==> src/rtl/vc_input_port.sv <==
// vc_input_port: mesh-router input port with per-VC flit FIFOs, XY routing and VA/SA request generation.
// Build option INPUT_PORT_CREDIT_EN adds credit_o, a per-VC pulse one cycle after each pop.
package vc_input_port_pkg;
    localparam int MESH_SIZE_X = 4;
    localparam int MESH_SIZE_Y = 4;
    localparam int VC_ID_W     = 2;
    localparam int DEST_W      = 2;
    localparam int PAYLOAD_W   = 8;

    typedef enum logic [1:0] {HEAD = 2'd0, BODY = 2'd1, TAIL = 2'd2, HEADTAIL = 2'd3} flit_label_t;
    typedef enum logic [2:0] {LOCAL = 3'd0, NORTH = 3'd1, SOUTH = 3'd2, WEST = 3'd3, EAST = 3'd4} port_t;

    typedef struct packed {
        flit_label_t          flit_label;
        logic [VC_ID_W-1:0]   vc_id;
        logic [DEST_W-1:0]    x_dest;
        logic [DEST_W-1:0]    y_dest;
        logic [PAYLOAD_W-1:0] payload;
    } flit_t;

    localparam int FLIT_W = $bits(flit_t);
endpackage

module vc_input_port
    import vc_input_port_pkg::*;
#(
    parameter int VC_NUM        = 2,
    parameter int BUFFER_SIZE   = 8,
    parameter int X_CURRENT     = MESH_SIZE_X / 2,
    parameter int Y_CURRENT     = MESH_SIZE_Y / 2,
    parameter int OFF_THRESHOLD = BUFFER_SIZE - 2,
    parameter int ON_THRESHOLD  = BUFFER_SIZE / 2,
    localparam int VC_SIZE      = (VC_NUM > 1) ? $clog2(VC_NUM) : 1
) (
    input  logic                            clk,
    input  logic                            rst,
    input  flit_t                           data_i,
    input  logic                            valid_flit_i,
    input  logic [VC_NUM-1:0][VC_SIZE-1:0]  va_new_vc_i,
    input  logic [VC_NUM-1:0]               va_valid_i,
    input  logic [VC_SIZE-1:0]              sa_sel_vc_i,
    input  logic                            sa_valid_i,
    output flit_t                           xb_flit_o,
    output logic                            xb_valid_o,
    output logic [VC_NUM-1:0]               is_on_off_o,
    output logic [VC_NUM-1:0]               is_allocatable_vc_o,
    output logic [VC_NUM-1:0]               va_request_o,
    output logic [VC_NUM-1:0]               sa_request_o,
    output logic [VC_NUM-1:0][VC_SIZE-1:0]  sa_downstream_vc_o,
    output port_t [VC_NUM-1:0]              out_port_o,
    output logic [VC_NUM-1:0]               is_full_o,
    output logic [VC_NUM-1:0]               is_empty_o,
    output logic [VC_NUM-1:0]               err_o
`ifdef INPUT_PORT_CREDIT_EN
    ,
    output logic [VC_NUM-1:0]               credit_o
`endif
);
    localparam int PTR_W = (BUFFER_SIZE > 1) ? $clog2(BUFFER_SIZE) : 1;
    localparam int CNT_W = $clog2(BUFFER_SIZE + 1);
    localparam logic [CNT_W-1:0]  CNT_ZERO = {CNT_W{1'b0}};
    localparam logic [CNT_W-1:0]  CNT_ONE  = CNT_W'(1);
    localparam logic [CNT_W-1:0]  FULL_CNT = CNT_W'(BUFFER_SIZE);
    localparam logic [CNT_W-1:0]  OFF_CNT  = CNT_W'(OFF_THRESHOLD);
    localparam logic [CNT_W-1:0]  ON_CNT   = CNT_W'(ON_THRESHOLD);
    localparam logic [PTR_W-1:0]  PTR_ZERO = {PTR_W{1'b0}};
    localparam logic [PTR_W-1:0]  PTR_ONE  = PTR_W'(1);
    localparam logic [PTR_W-1:0]  LAST_PTR = PTR_W'(BUFFER_SIZE - 1);
    localparam logic [DEST_W-1:0] X_CUR    = DEST_W'(X_CURRENT);
    localparam logic [DEST_W-1:0] Y_CUR    = DEST_W'(Y_CURRENT);

    typedef enum logic [1:0] {ST_IDLE = 2'd0, ST_VA = 2'd1, ST_ACTIVE = 2'd2} vc_state_t;

    flit_t                          mem_r [VC_NUM][BUFFER_SIZE];
    logic [PTR_W-1:0]               wr_ptr_r [VC_NUM];
    logic [PTR_W-1:0]               rd_ptr_r [VC_NUM];
    logic [CNT_W-1:0]               count_r [VC_NUM];
    logic [CNT_W-1:0]               count_next_s [VC_NUM];
    vc_state_t                      state_r [VC_NUM];
    vc_state_t                      state_next_s [VC_NUM];
    flit_t                          front_s [VC_NUM];
    flit_t                          rew_s [VC_NUM];
    flit_t                          pop_flit_s;
    flit_t                          xb_flit_r;
    logic                           xb_valid_r;
    logic                           wr_head_s;
    logic [VC_NUM-1:0]              in_packet_r, err_r, on_off_r, alloc_r, va_req_r, sa_req_r;
    logic [VC_NUM-1:0]              full_r, empty_r, on_off_next_s;
    logic [VC_NUM-1:0]              wr_sel_s, proto_ok_s, room_s, push_s, pop_s, drop_s;
    logic [VC_NUM-1:0]              front_head_s, front_last_s;
    logic [VC_NUM-1:0][VC_SIZE-1:0] ds_vc_r;
    port_t [VC_NUM-1:0]             route_r;

    function automatic port_t route_xy(input logic [DEST_W-1:0] xd, input logic [DEST_W-1:0] yd);
        port_t p;
        if (xd > X_CUR)      p = EAST;
        else if (xd < X_CUR) p = WEST;
        else if (yd > Y_CUR) p = SOUTH;
        else if (yd < Y_CUR) p = NORTH;
        else                 p = LOCAL;
        return p;
    endfunction

    // Per-VC write acceptance, pop decode, occupancy/state next values and the rewritten output flit.
    always_comb begin
        wr_head_s  = (data_i.flit_label == HEAD) || (data_i.flit_label == HEADTAIL);
        pop_flit_s = flit_t'({FLIT_W{1'b0}});
        for (int v = 0; v < VC_NUM; v++) begin
            front_s[v]         = mem_r[v][rd_ptr_r[v]];
            front_head_s[v]    = (front_s[v].flit_label == HEAD) || (front_s[v].flit_label == HEADTAIL);
            front_last_s[v]    = (front_s[v].flit_label == TAIL) || (front_s[v].flit_label == HEADTAIL);
            rew_s[v]           = front_s[v];
            rew_s[v].vc_id     = VC_ID_W'(ds_vc_r[v]);
            wr_sel_s[v]        = valid_flit_i && (data_i.vc_id == VC_ID_W'(v));
            pop_s[v]           = sa_valid_i && (sa_sel_vc_i == VC_SIZE'(v)) &&
                                 (state_r[v] == ST_ACTIVE) && (count_r[v] != CNT_ZERO);
            proto_ok_s[v]      = wr_head_s ? !in_packet_r[v] : in_packet_r[v];
            // A full FIFO still takes a write when the same cycle pops it.
            room_s[v]          = (count_r[v] != FULL_CNT) || pop_s[v];
            push_s[v]          = wr_sel_s[v] && proto_ok_s[v] && room_s[v];
            drop_s[v]          = wr_sel_s[v] && !(proto_ok_s[v] && room_s[v]);
            pop_flit_s         = pop_flit_s | (flit_t'({FLIT_W{pop_s[v]}}) & rew_s[v]);

            case ({push_s[v], pop_s[v]})
                2'b10:   count_next_s[v] = count_r[v] + CNT_ONE;
                2'b01:   count_next_s[v] = count_r[v] - CNT_ONE;
                default: count_next_s[v] = count_r[v];
            endcase

            if (count_next_s[v] >= OFF_CNT)     on_off_next_s[v] = 1'b0;
            else if (count_next_s[v] <= ON_CNT) on_off_next_s[v] = 1'b1;
            else                                on_off_next_s[v] = on_off_r[v];

            case (state_r[v])
                ST_IDLE: begin
                    if ((count_r[v] != CNT_ZERO) && front_head_s[v]) state_next_s[v] = ST_VA;
                    else                                             state_next_s[v] = ST_IDLE;
                end
                ST_VA: begin
                    if (va_valid_i[v]) state_next_s[v] = ST_ACTIVE;
                    else               state_next_s[v] = ST_VA;
                end
                ST_ACTIVE: begin
                    if (pop_s[v] && front_last_s[v]) state_next_s[v] = ST_IDLE;
                    else                             state_next_s[v] = ST_ACTIVE;
                end
                default: state_next_s[v] = ST_IDLE;
            endcase
        end
    end

    // FIFO storage; contents need no reset because occupancy gates every read.
    always_ff @(posedge clk) begin
        for (int v = 0; v < VC_NUM; v++) begin
            if (push_s[v]) mem_r[v][wr_ptr_r[v]] <= data_i;
        end
    end

    // Pointers, packet trackers, VC state, routes and all registered status outputs.
    always_ff @(posedge clk) begin
        if (rst) begin
            for (int v = 0; v < VC_NUM; v++) begin
                count_r[v]  <= CNT_ZERO;
                wr_ptr_r[v] <= PTR_ZERO;
                rd_ptr_r[v] <= PTR_ZERO;
                state_r[v]  <= ST_IDLE;
                ds_vc_r[v]  <= {VC_SIZE{1'b0}};
                route_r[v]  <= LOCAL;
            end
            in_packet_r <= {VC_NUM{1'b0}};
            err_r       <= {VC_NUM{1'b0}};
            on_off_r    <= {VC_NUM{1'b1}};
            alloc_r     <= {VC_NUM{1'b1}};
            va_req_r    <= {VC_NUM{1'b0}};
            sa_req_r    <= {VC_NUM{1'b0}};
            full_r      <= {VC_NUM{1'b0}};
            empty_r     <= {VC_NUM{1'b1}};
            xb_valid_r  <= 1'b0;
            xb_flit_r   <= flit_t'({FLIT_W{1'b0}});
        end else begin
            xb_valid_r <= |pop_s;
            if (|pop_s) xb_flit_r <= pop_flit_s;
            for (int v = 0; v < VC_NUM; v++) begin
                count_r[v]  <= count_next_s[v];
                state_r[v]  <= state_next_s[v];
                on_off_r[v] <= on_off_next_s[v];
                full_r[v]   <= (count_next_s[v] == FULL_CNT);
                empty_r[v]  <= (count_next_s[v] == CNT_ZERO);
                alloc_r[v]  <= (state_next_s[v] == ST_IDLE) && (count_next_s[v] == CNT_ZERO);
                va_req_r[v] <= (state_next_s[v] == ST_VA);
                sa_req_r[v] <= (state_next_s[v] == ST_ACTIVE) && (count_next_s[v] != CNT_ZERO);
                if (drop_s[v]) err_r[v] <= 1'b1;
                if ((state_r[v] == ST_VA) && va_valid_i[v]) ds_vc_r[v] <= va_new_vc_i[v];
                if (pop_s[v]) rd_ptr_r[v] <= (rd_ptr_r[v] == LAST_PTR) ? PTR_ZERO : rd_ptr_r[v] + PTR_ONE;
                if (push_s[v]) begin
                    wr_ptr_r[v] <= (wr_ptr_r[v] == LAST_PTR) ? PTR_ZERO : wr_ptr_r[v] + PTR_ONE;
                    if (wr_head_s) route_r[v] <= route_xy(data_i.x_dest, data_i.y_dest);
                    if (data_i.flit_label == HEAD) in_packet_r[v] <= 1'b1;
                    else if (data_i.flit_label != BODY) in_packet_r[v] <= 1'b0;
                end
            end
        end
    end

`ifdef INPUT_PORT_CREDIT_EN
    logic [VC_NUM-1:0] credit_r;

    // One credit per popped flit, aligned with the crossbar valid.
    always_ff @(posedge clk) begin
        if (rst) credit_r <= {VC_NUM{1'b0}};
        else     credit_r <= pop_s;
    end

    assign credit_o = credit_r;
`endif

    assign xb_flit_o           = xb_flit_r;
    assign xb_valid_o          = xb_valid_r;
    assign is_on_off_o         = on_off_r;
    assign is_allocatable_vc_o = alloc_r;
    assign va_request_o        = va_req_r;
    assign sa_request_o        = sa_req_r;
    assign sa_downstream_vc_o  = ds_vc_r;
    assign out_port_o          = route_r;
    assign is_full_o           = full_r;
    assign is_empty_o          = empty_r;
    assign err_o               = err_r;
endmodule

==> config.mk <==
export PLATFORM = ihp-sg13g2
export DESIGN_NAME = vc_input_port
export DESIGN_NICKNAME = d
export VERILOG_FILES = /design/src/rtl/vc_input_port.sv
export SDC_FILE = /design/constraint.sdc
export NUM_CORES = 1
export LEC_CHECK = 0
export BUFFER_PORTS_ARGS = -buffer_cell sg13g2_buf_2
export CAP_MARGIN = 5
export CORE_ASPECT_RATIO = 2
export CORE_MARGIN = 22
export CORE_UTILIZATION = 42
export CTS_BUF_LIST = sg13g2_buf_4
export DETAILED_ROUTE_END_ITERATION = 6
export GPL_TIMING_DRIVEN = 0
export SETUP_SLACK_MARGIN = 0.3
export SLEW_MARGIN = 25
export SYNTH_ARGS = -nofsm -noshare
export SYNTH_HDL_FRONTEND = slang
export SYNTH_SLANG_ARGS = --single-unit
==> constraint.sdc <==
create_clock -name clk -period 1.6 [get_ports clk]
set_clock_uncertainty 0.05 [all_clocks]
set_input_delay 0 -clock clk [delete_from_list [all_inputs] [get_ports clk]]
set_output_delay 0 -clock clk [all_outputs]
set_load 0.01 [all_outputs]
-- Word level (Yosys, flattened, before mapping)
Memories as Yosys holds them, arrays and structs flattened.
Cells that the tools add are included.
- bits in registers: 41
- RAM bits: 280
- word-level logic and storage cells: 217
- memories: 5
- add/sub/neg operators: 8
- magnitude comparators: 14
- equal/unequal tests: 27
- mux-type cells: 64
- bitwise gates (word level): 16
- reduce and logical (&&, ||, !) cells: 62
- memory list (memory ; depth ; bits a word ; rd ports ; clocked after memory_dff ; write ports ; line ; text):
    mem_r ; 2 ; 128 ; 2 ; 0 ; 1 ; 74 ; flit_t mem_r [VC_NUM][BUFFER_SIZE];
    count_r ; 2 ; 4 ; 2 ; 0 ; 2 ; 77 ; logic [CNT_W-1:0] count_r [VC_NUM];
    rd_ptr_r ; 2 ; 3 ; 2 ; 0 ; 2 ; 76 ; logic [PTR_W-1:0] rd_ptr_r [VC_NUM];
    wr_ptr_r ; 2 ; 3 ; 2 ; 0 ; 2 ; 75 ; logic [PTR_W-1:0] wr_ptr_r [VC_NUM];
    state_r ; 2 ; 2 ; 2 ; 0 ; 2 ; 79 ; vc_state_t state_r [VC_NUM];
- operator list (cell ; number):
    $mux W128 ; 4
    $reduce_or A128 Y1 ; 1
    $bmux W16 S3 ; 2
    $demux W16 S3 ; 2
    $mux W16 ; 6
    $and A16 B16 Y16 ; 2
    $mux W3 ; 10
    $logic_and A1 B1 Y1 ; 28
    $mux W1 ; 27
    $eq A2 B2 Y1 const B ; 11
    $ge A4 B4 Y1 const B ; 4
    $logic_not A2 Y1 ; 8
    $not A3 Y4 ; 4
    $or A16 B16 Y16 ; 1
    $pmux W4 S2 ; 2
    $reduce_bool A4 Y1 ; 4
    $eq A2 B1 Y1 const B ; 7
    $mux W2 ; 7
    $add A3 B1 Y3 const B ; 4
    $eq A3 B3 Y1 const B ; 4
    $pmux W2 S3 ; 2
    $add A4 B1 Y4 const B ; 2
    $eq A4 B4 Y1 const B ; 2
    $ge A4 B3 Y1 const B ; 2
    other kinds (16) ; 45

-- Longest topological paths before layout
An unclocked memory read counts as a cell.
- depth after elaboration: 12
- depth in mapped cells: 12

-- Worst setup path before layout
OpenSTA, ideal clock, no wires.
- path type: flip-flop to flip-flop
- from: memory rd_ptr_r[0][0] (netlist bit)
- to: register xb_flit_r, in the netlist xb_flit_o[10]
- setup time: 126 ps
- data arrival time: 1409 ps
- data required time: 1424 ps
- path slack: 15 ps
- stages on the path, launching flop included: 8
- buffers on the path: 3
- clock period less this slack: 1585 ps
- cell sequence: dfrbpq_1 > buf_1 > buf_2 > buf_1 > mux4_1 > mux2_1 > a22oi_1 > a21oi_1
- RTL lines (what ; line ; text):
    from (decl) ; 76 ;
    to (signal assigned) ; 179 ; xb_flit_r <= flit_t'({FLIT_W{1'b0}});
    to (signal assigned) ; 182 ; if (|pop_s) xb_flit_r <= pop_flit_s;
    to (decl) ; 84 ; flit_t xb_flit_r;

==> results_dict.tcl <==
set metrics [dict create \
    vdd.ir_drop.worst_uv 4860 \
    dp.final_hpwl_um 41820 \
    final.min_clock_period_ns 1.678 \
    cts-root-buf "sg13g2_buf_4" \
    drv_fanout 0 \
    rsz0062_at_grt "true" \
    layout.cells.non_filler 1643 \
    p_per_area_nw_per_um2 433.9 \
    design_area_um2 33250 \
    chip_height_um 386.0 \
    layout-drive-gt1-share_pct 20.21 \
    clock_tree_from_tritoncts "built" \
    netlist_top_cells_area "sg13g2_dfrbpq_1 57%, sg13g2_mux2_1 19%, sg13g2_mux4_1 8.7%, sg13g2_buf_1 2.2%, sg13g2_nor2_1 1.1%" \
    yosys_warnings 1 \
    setup.worst_path.class "flip-flop to flip-flop" \
    detailed_place.area_um2 27830 \
    arrival_ns 1.91 \
    global_route_wire_length_before_repair_um 81330 \
    grt.overflow.total 0 \
    die_width_um 215.0 \
    synth.lib_cells_used.distinct 36 \
    largest_net_degree_at_the_start_of_global_routing 9 \
    synth_top_area_cell "sg13g2_dfrbpq_1" \
    gp_congestion 0.4878 \
    grt_usage_pct 9.169 \
    h-tree-depth 3 \
    via_count 9800 \
    route.final.wire_length_um 57620 \
    worst-r2r-setup-slack_ns -0.08 \
    timing.max_cap.violations 0 \
    multi_input_comb_area_um2 9565 \
    number_of_buffers_inserted_by_port_buffering 48 \
    initial_antenna_violation_count 1 \
    viasPerCell 5.965 \
    yosysTopAreaCellShare_pct 57.05 \
    drc 0 \
    layout-area-overhead-vs-synth_pct 35.38 \
    grt_pass1_vias 9677 \
    nets 1644 \
    n_fill_cell 2840 \
    final-max-slew-violation-count 0 \
    die_ar_um2 82990 \
    timing.critical_path.required_ns 1.84 \
    floorplan.initialDensity_pct 42.25 \
    routed_wire_length_per_instance_um 35.07 \
    timing.final.crit_share_pct 104.9 \
    fmax_ghz 0.5959 \
    cts.sink_count 286 \
    num_rows 90 \
    synth-seq-cells 286 \
    hp-class "primary input to flip-flop" \
    antennaDiodeCount 0 \
    placeableCoreArea_um2 58130 \
    dp_cells 1391 \
    clkLatencyLatePin_ns 0.43 \
    ys_seq_area_share_pct 57.05 \
    slew_headroom_pct 85.77 \
    tritoncts.num_buffers 52 \
    pin_count 64 \
    critical_path.endpoint_type "flip-flop" \
    syn_area_um2 24560 \
    average_cell_area_after_synthesis_um2 24.78 \
    route.antenna.remaining_nets 0 \
    tapCellCount 0 \
    clk_path_buf_depth 3 \
    syn-instance-count 991 \
    worst_setup_start_kind "flip-flop" \
    setup-violations-final 48 \
    drt_first_iter_violations 570 \
    finalWorstSetupSlack_ns -0.07808 \
    drt-pass1-iter-count 4 \
    cellLeakagePower_nw 1833 \
    status "finished with violations" \
    totalPowerFinal_mw 14.43 \
    cts.reportedPaths.clkPinSlew_ns 0.05 \
    seqCellArea_um2 14010 \
    critical_path_peak_fanout 2 \
    failed_checks "setup timing" \
    worst-slew-pin-transition_ns 0.3569 \
    timing_hold_violations_final 0 \
]
==> worst max-delay path, cell delays in order, from the launching register on <==
cell and delay, ns:
sg13g2_dfrbpq_1 0.18, sg13g2_buf_2 0.08, sg13g2_buf_8 0.07, sg13g2_or2_1 0.10, sg13g2_buf_2 0.08, sg13g2_nor3_2 0.10
sg13g2_buf_1 0.09, sg13g2_buf_1 0.07, sg13g2_buf_1 0.07, sg13g2_buf_1 0.06, sg13g2_buf_1 0.06, sg13g2_buf_1 0.06
sg13g2_buf_1 0.06, sg13g2_buf_1 0.07, sg13g2_buf_1 0.08, sg13g2_buf_2 0.09, sg13g2_nor2_2 0.03, sg13g2_nor2_2 0.05
sg13g2_nor2_2 0.05, sg13g2_nor2_2 0.05
==> routing by layer <==
metal / track usage (%) / routed length, um / part of all wire, % / up-vias
Metal3: 11.01 / 19830 / 34 / 345
Metal4: 0.9727 / 3692 / 6.4 / 2
Metal2: 26.46 / 34070 / 59 / 4613
Metal1: - / - / - / 4840
Metal5: 0 / 26 / 0.045 / -
==> state kept, by name, summed over array words and instances, names as in the netlist, 4 cells and up <==
register and flops:
count_r 8, mem_r 224, out_port_o 6, rd_ptr_r 6, state_r 4, wr_ptr_r 6, xb_flit_o 15
==> cells in the mapped netlist (all sizes together) <==
cell type,count
nand3,11
nor3,17
nand2b,11
tiehi,1
mux4,56
nand3b,4
and2,15
a21oi,25
tielo,1
a22oi,21
nor4,4
a221oi,3
or4,4
buf,112
xnor2,15
xor2,7
inv,14
and3,3
or3,3
nor2b,7
nand2,37
or2,7
nand4,5
dfrbpq,286
mux2,261
a21o,2
o21ai,20
nor2,39
==> through the flow <==
step	setup WS [ns]	utilization (%)	setup TNS, ns	hold WS (ns)
after global placement	-0.2116	47.04	-14.60	0.1420
after detailed placement	-1.048	47.88	-143.29	0.1449
after global routing	-0.2083	57.20	-6.981	0.06275
final	-0.07808	57.20	-0.9382	0.09359
after floorplan	0.1016	-	0	0.08189
after CTS	-0.004252	55.89	-0.01044	0.04333
==> worst paths after layout <==
check	cells past startpoint	end	startpoint
hold / removal	6	count_r[0][7]	data_i[13]
setup / recovery	19	err_o[0]	count_r[0][2]
setup reg to reg	19	err_o[0]	count_r[0][2]
hold reg to reg	1	state_r[0][2]	state_r[0][3]
==> placed cells by master, fill, tap and decap left out, types with 6 or more instances in the layout <==
master	instances
sg13g2_tiehi	286
sg13g2_dfrbpq_1	284
sg13g2_mux2_1	255
sg13g2_buf_1	153
sg13g2_buf_2	88
sg13g2_buf_4	77
sg13g2_buf_16	57
sg13g2_buf_8	57
sg13g2_mux4_1	56
sg13g2_nand2_1	32
sg13g2_nor2_1	30
sg13g2_inv_1	28
sg13g2_dlygate4sd3_1	26
sg13g2_a21oi_1	22
sg13g2_a22oi_1	21
sg13g2_o21ai_1	20
sg13g2_xnor2_1	15
sg13g2_and2_1	15
sg13g2_nand3_1	11
sg13g2_nor3_2	10
sg13g2_nor2_2	9
sg13g2_nand2b_1	9
sg13g2_xor2_1	7
sg13g2_nor3_1	7
sg13g2_or2_1	6
sg13g2_inv_2	6
sg13g2_mux2_2	6
==> what timing repair did <==
item | in CTS | in global routing
hold buffers | 26 | 0
endpoints found under the hold margin | 106 | 0
pin swaps | 40 | 37
setup buffers | 108 | 40
endpoints found under the setup margin | 281 | 276
resized for setup | 288 | 55
==> logic make-up (layout without fill, tap and decap cells) <==
family                 after synthesis  count (layout)  share of synthesized area (%)
AO/OA/AOI/OAI                       71              71                          2.870
buffers and inverters              126             493                          4.765
XOR/XNOR                            22              22                          1.300
flip-flops                         286             286                          57.05
other                                2             287                        0.05910
multiplexers                       317             317                          27.97
AND/OR/NAND/NOR                    167             167                          5.991
==> area by class of cell <==
cell class | instances | area share, %
Clock inverter | 21 | 0.3711
Clock buffer | 57 | 2.488
Multi-Input combinational cell | 577 | 28.77
Tie cell | 287 | 6.264
Sequential cell | 286 | 42.15
Timing Repair Buffer | 289 | 13.87
Buffer | 112 | 5.844
Inverter | 14 | 0.2510
==> where the power goes <==
group / total, mW / switching, mW / internal (mW)
Sequential: 10.2 / 0.113 / 10.1
Clock: 3.11 / 1.75 / 1.36
Combinational: 1.15 / 0.537 / 0.614
(Power assumes the default switching activity.)
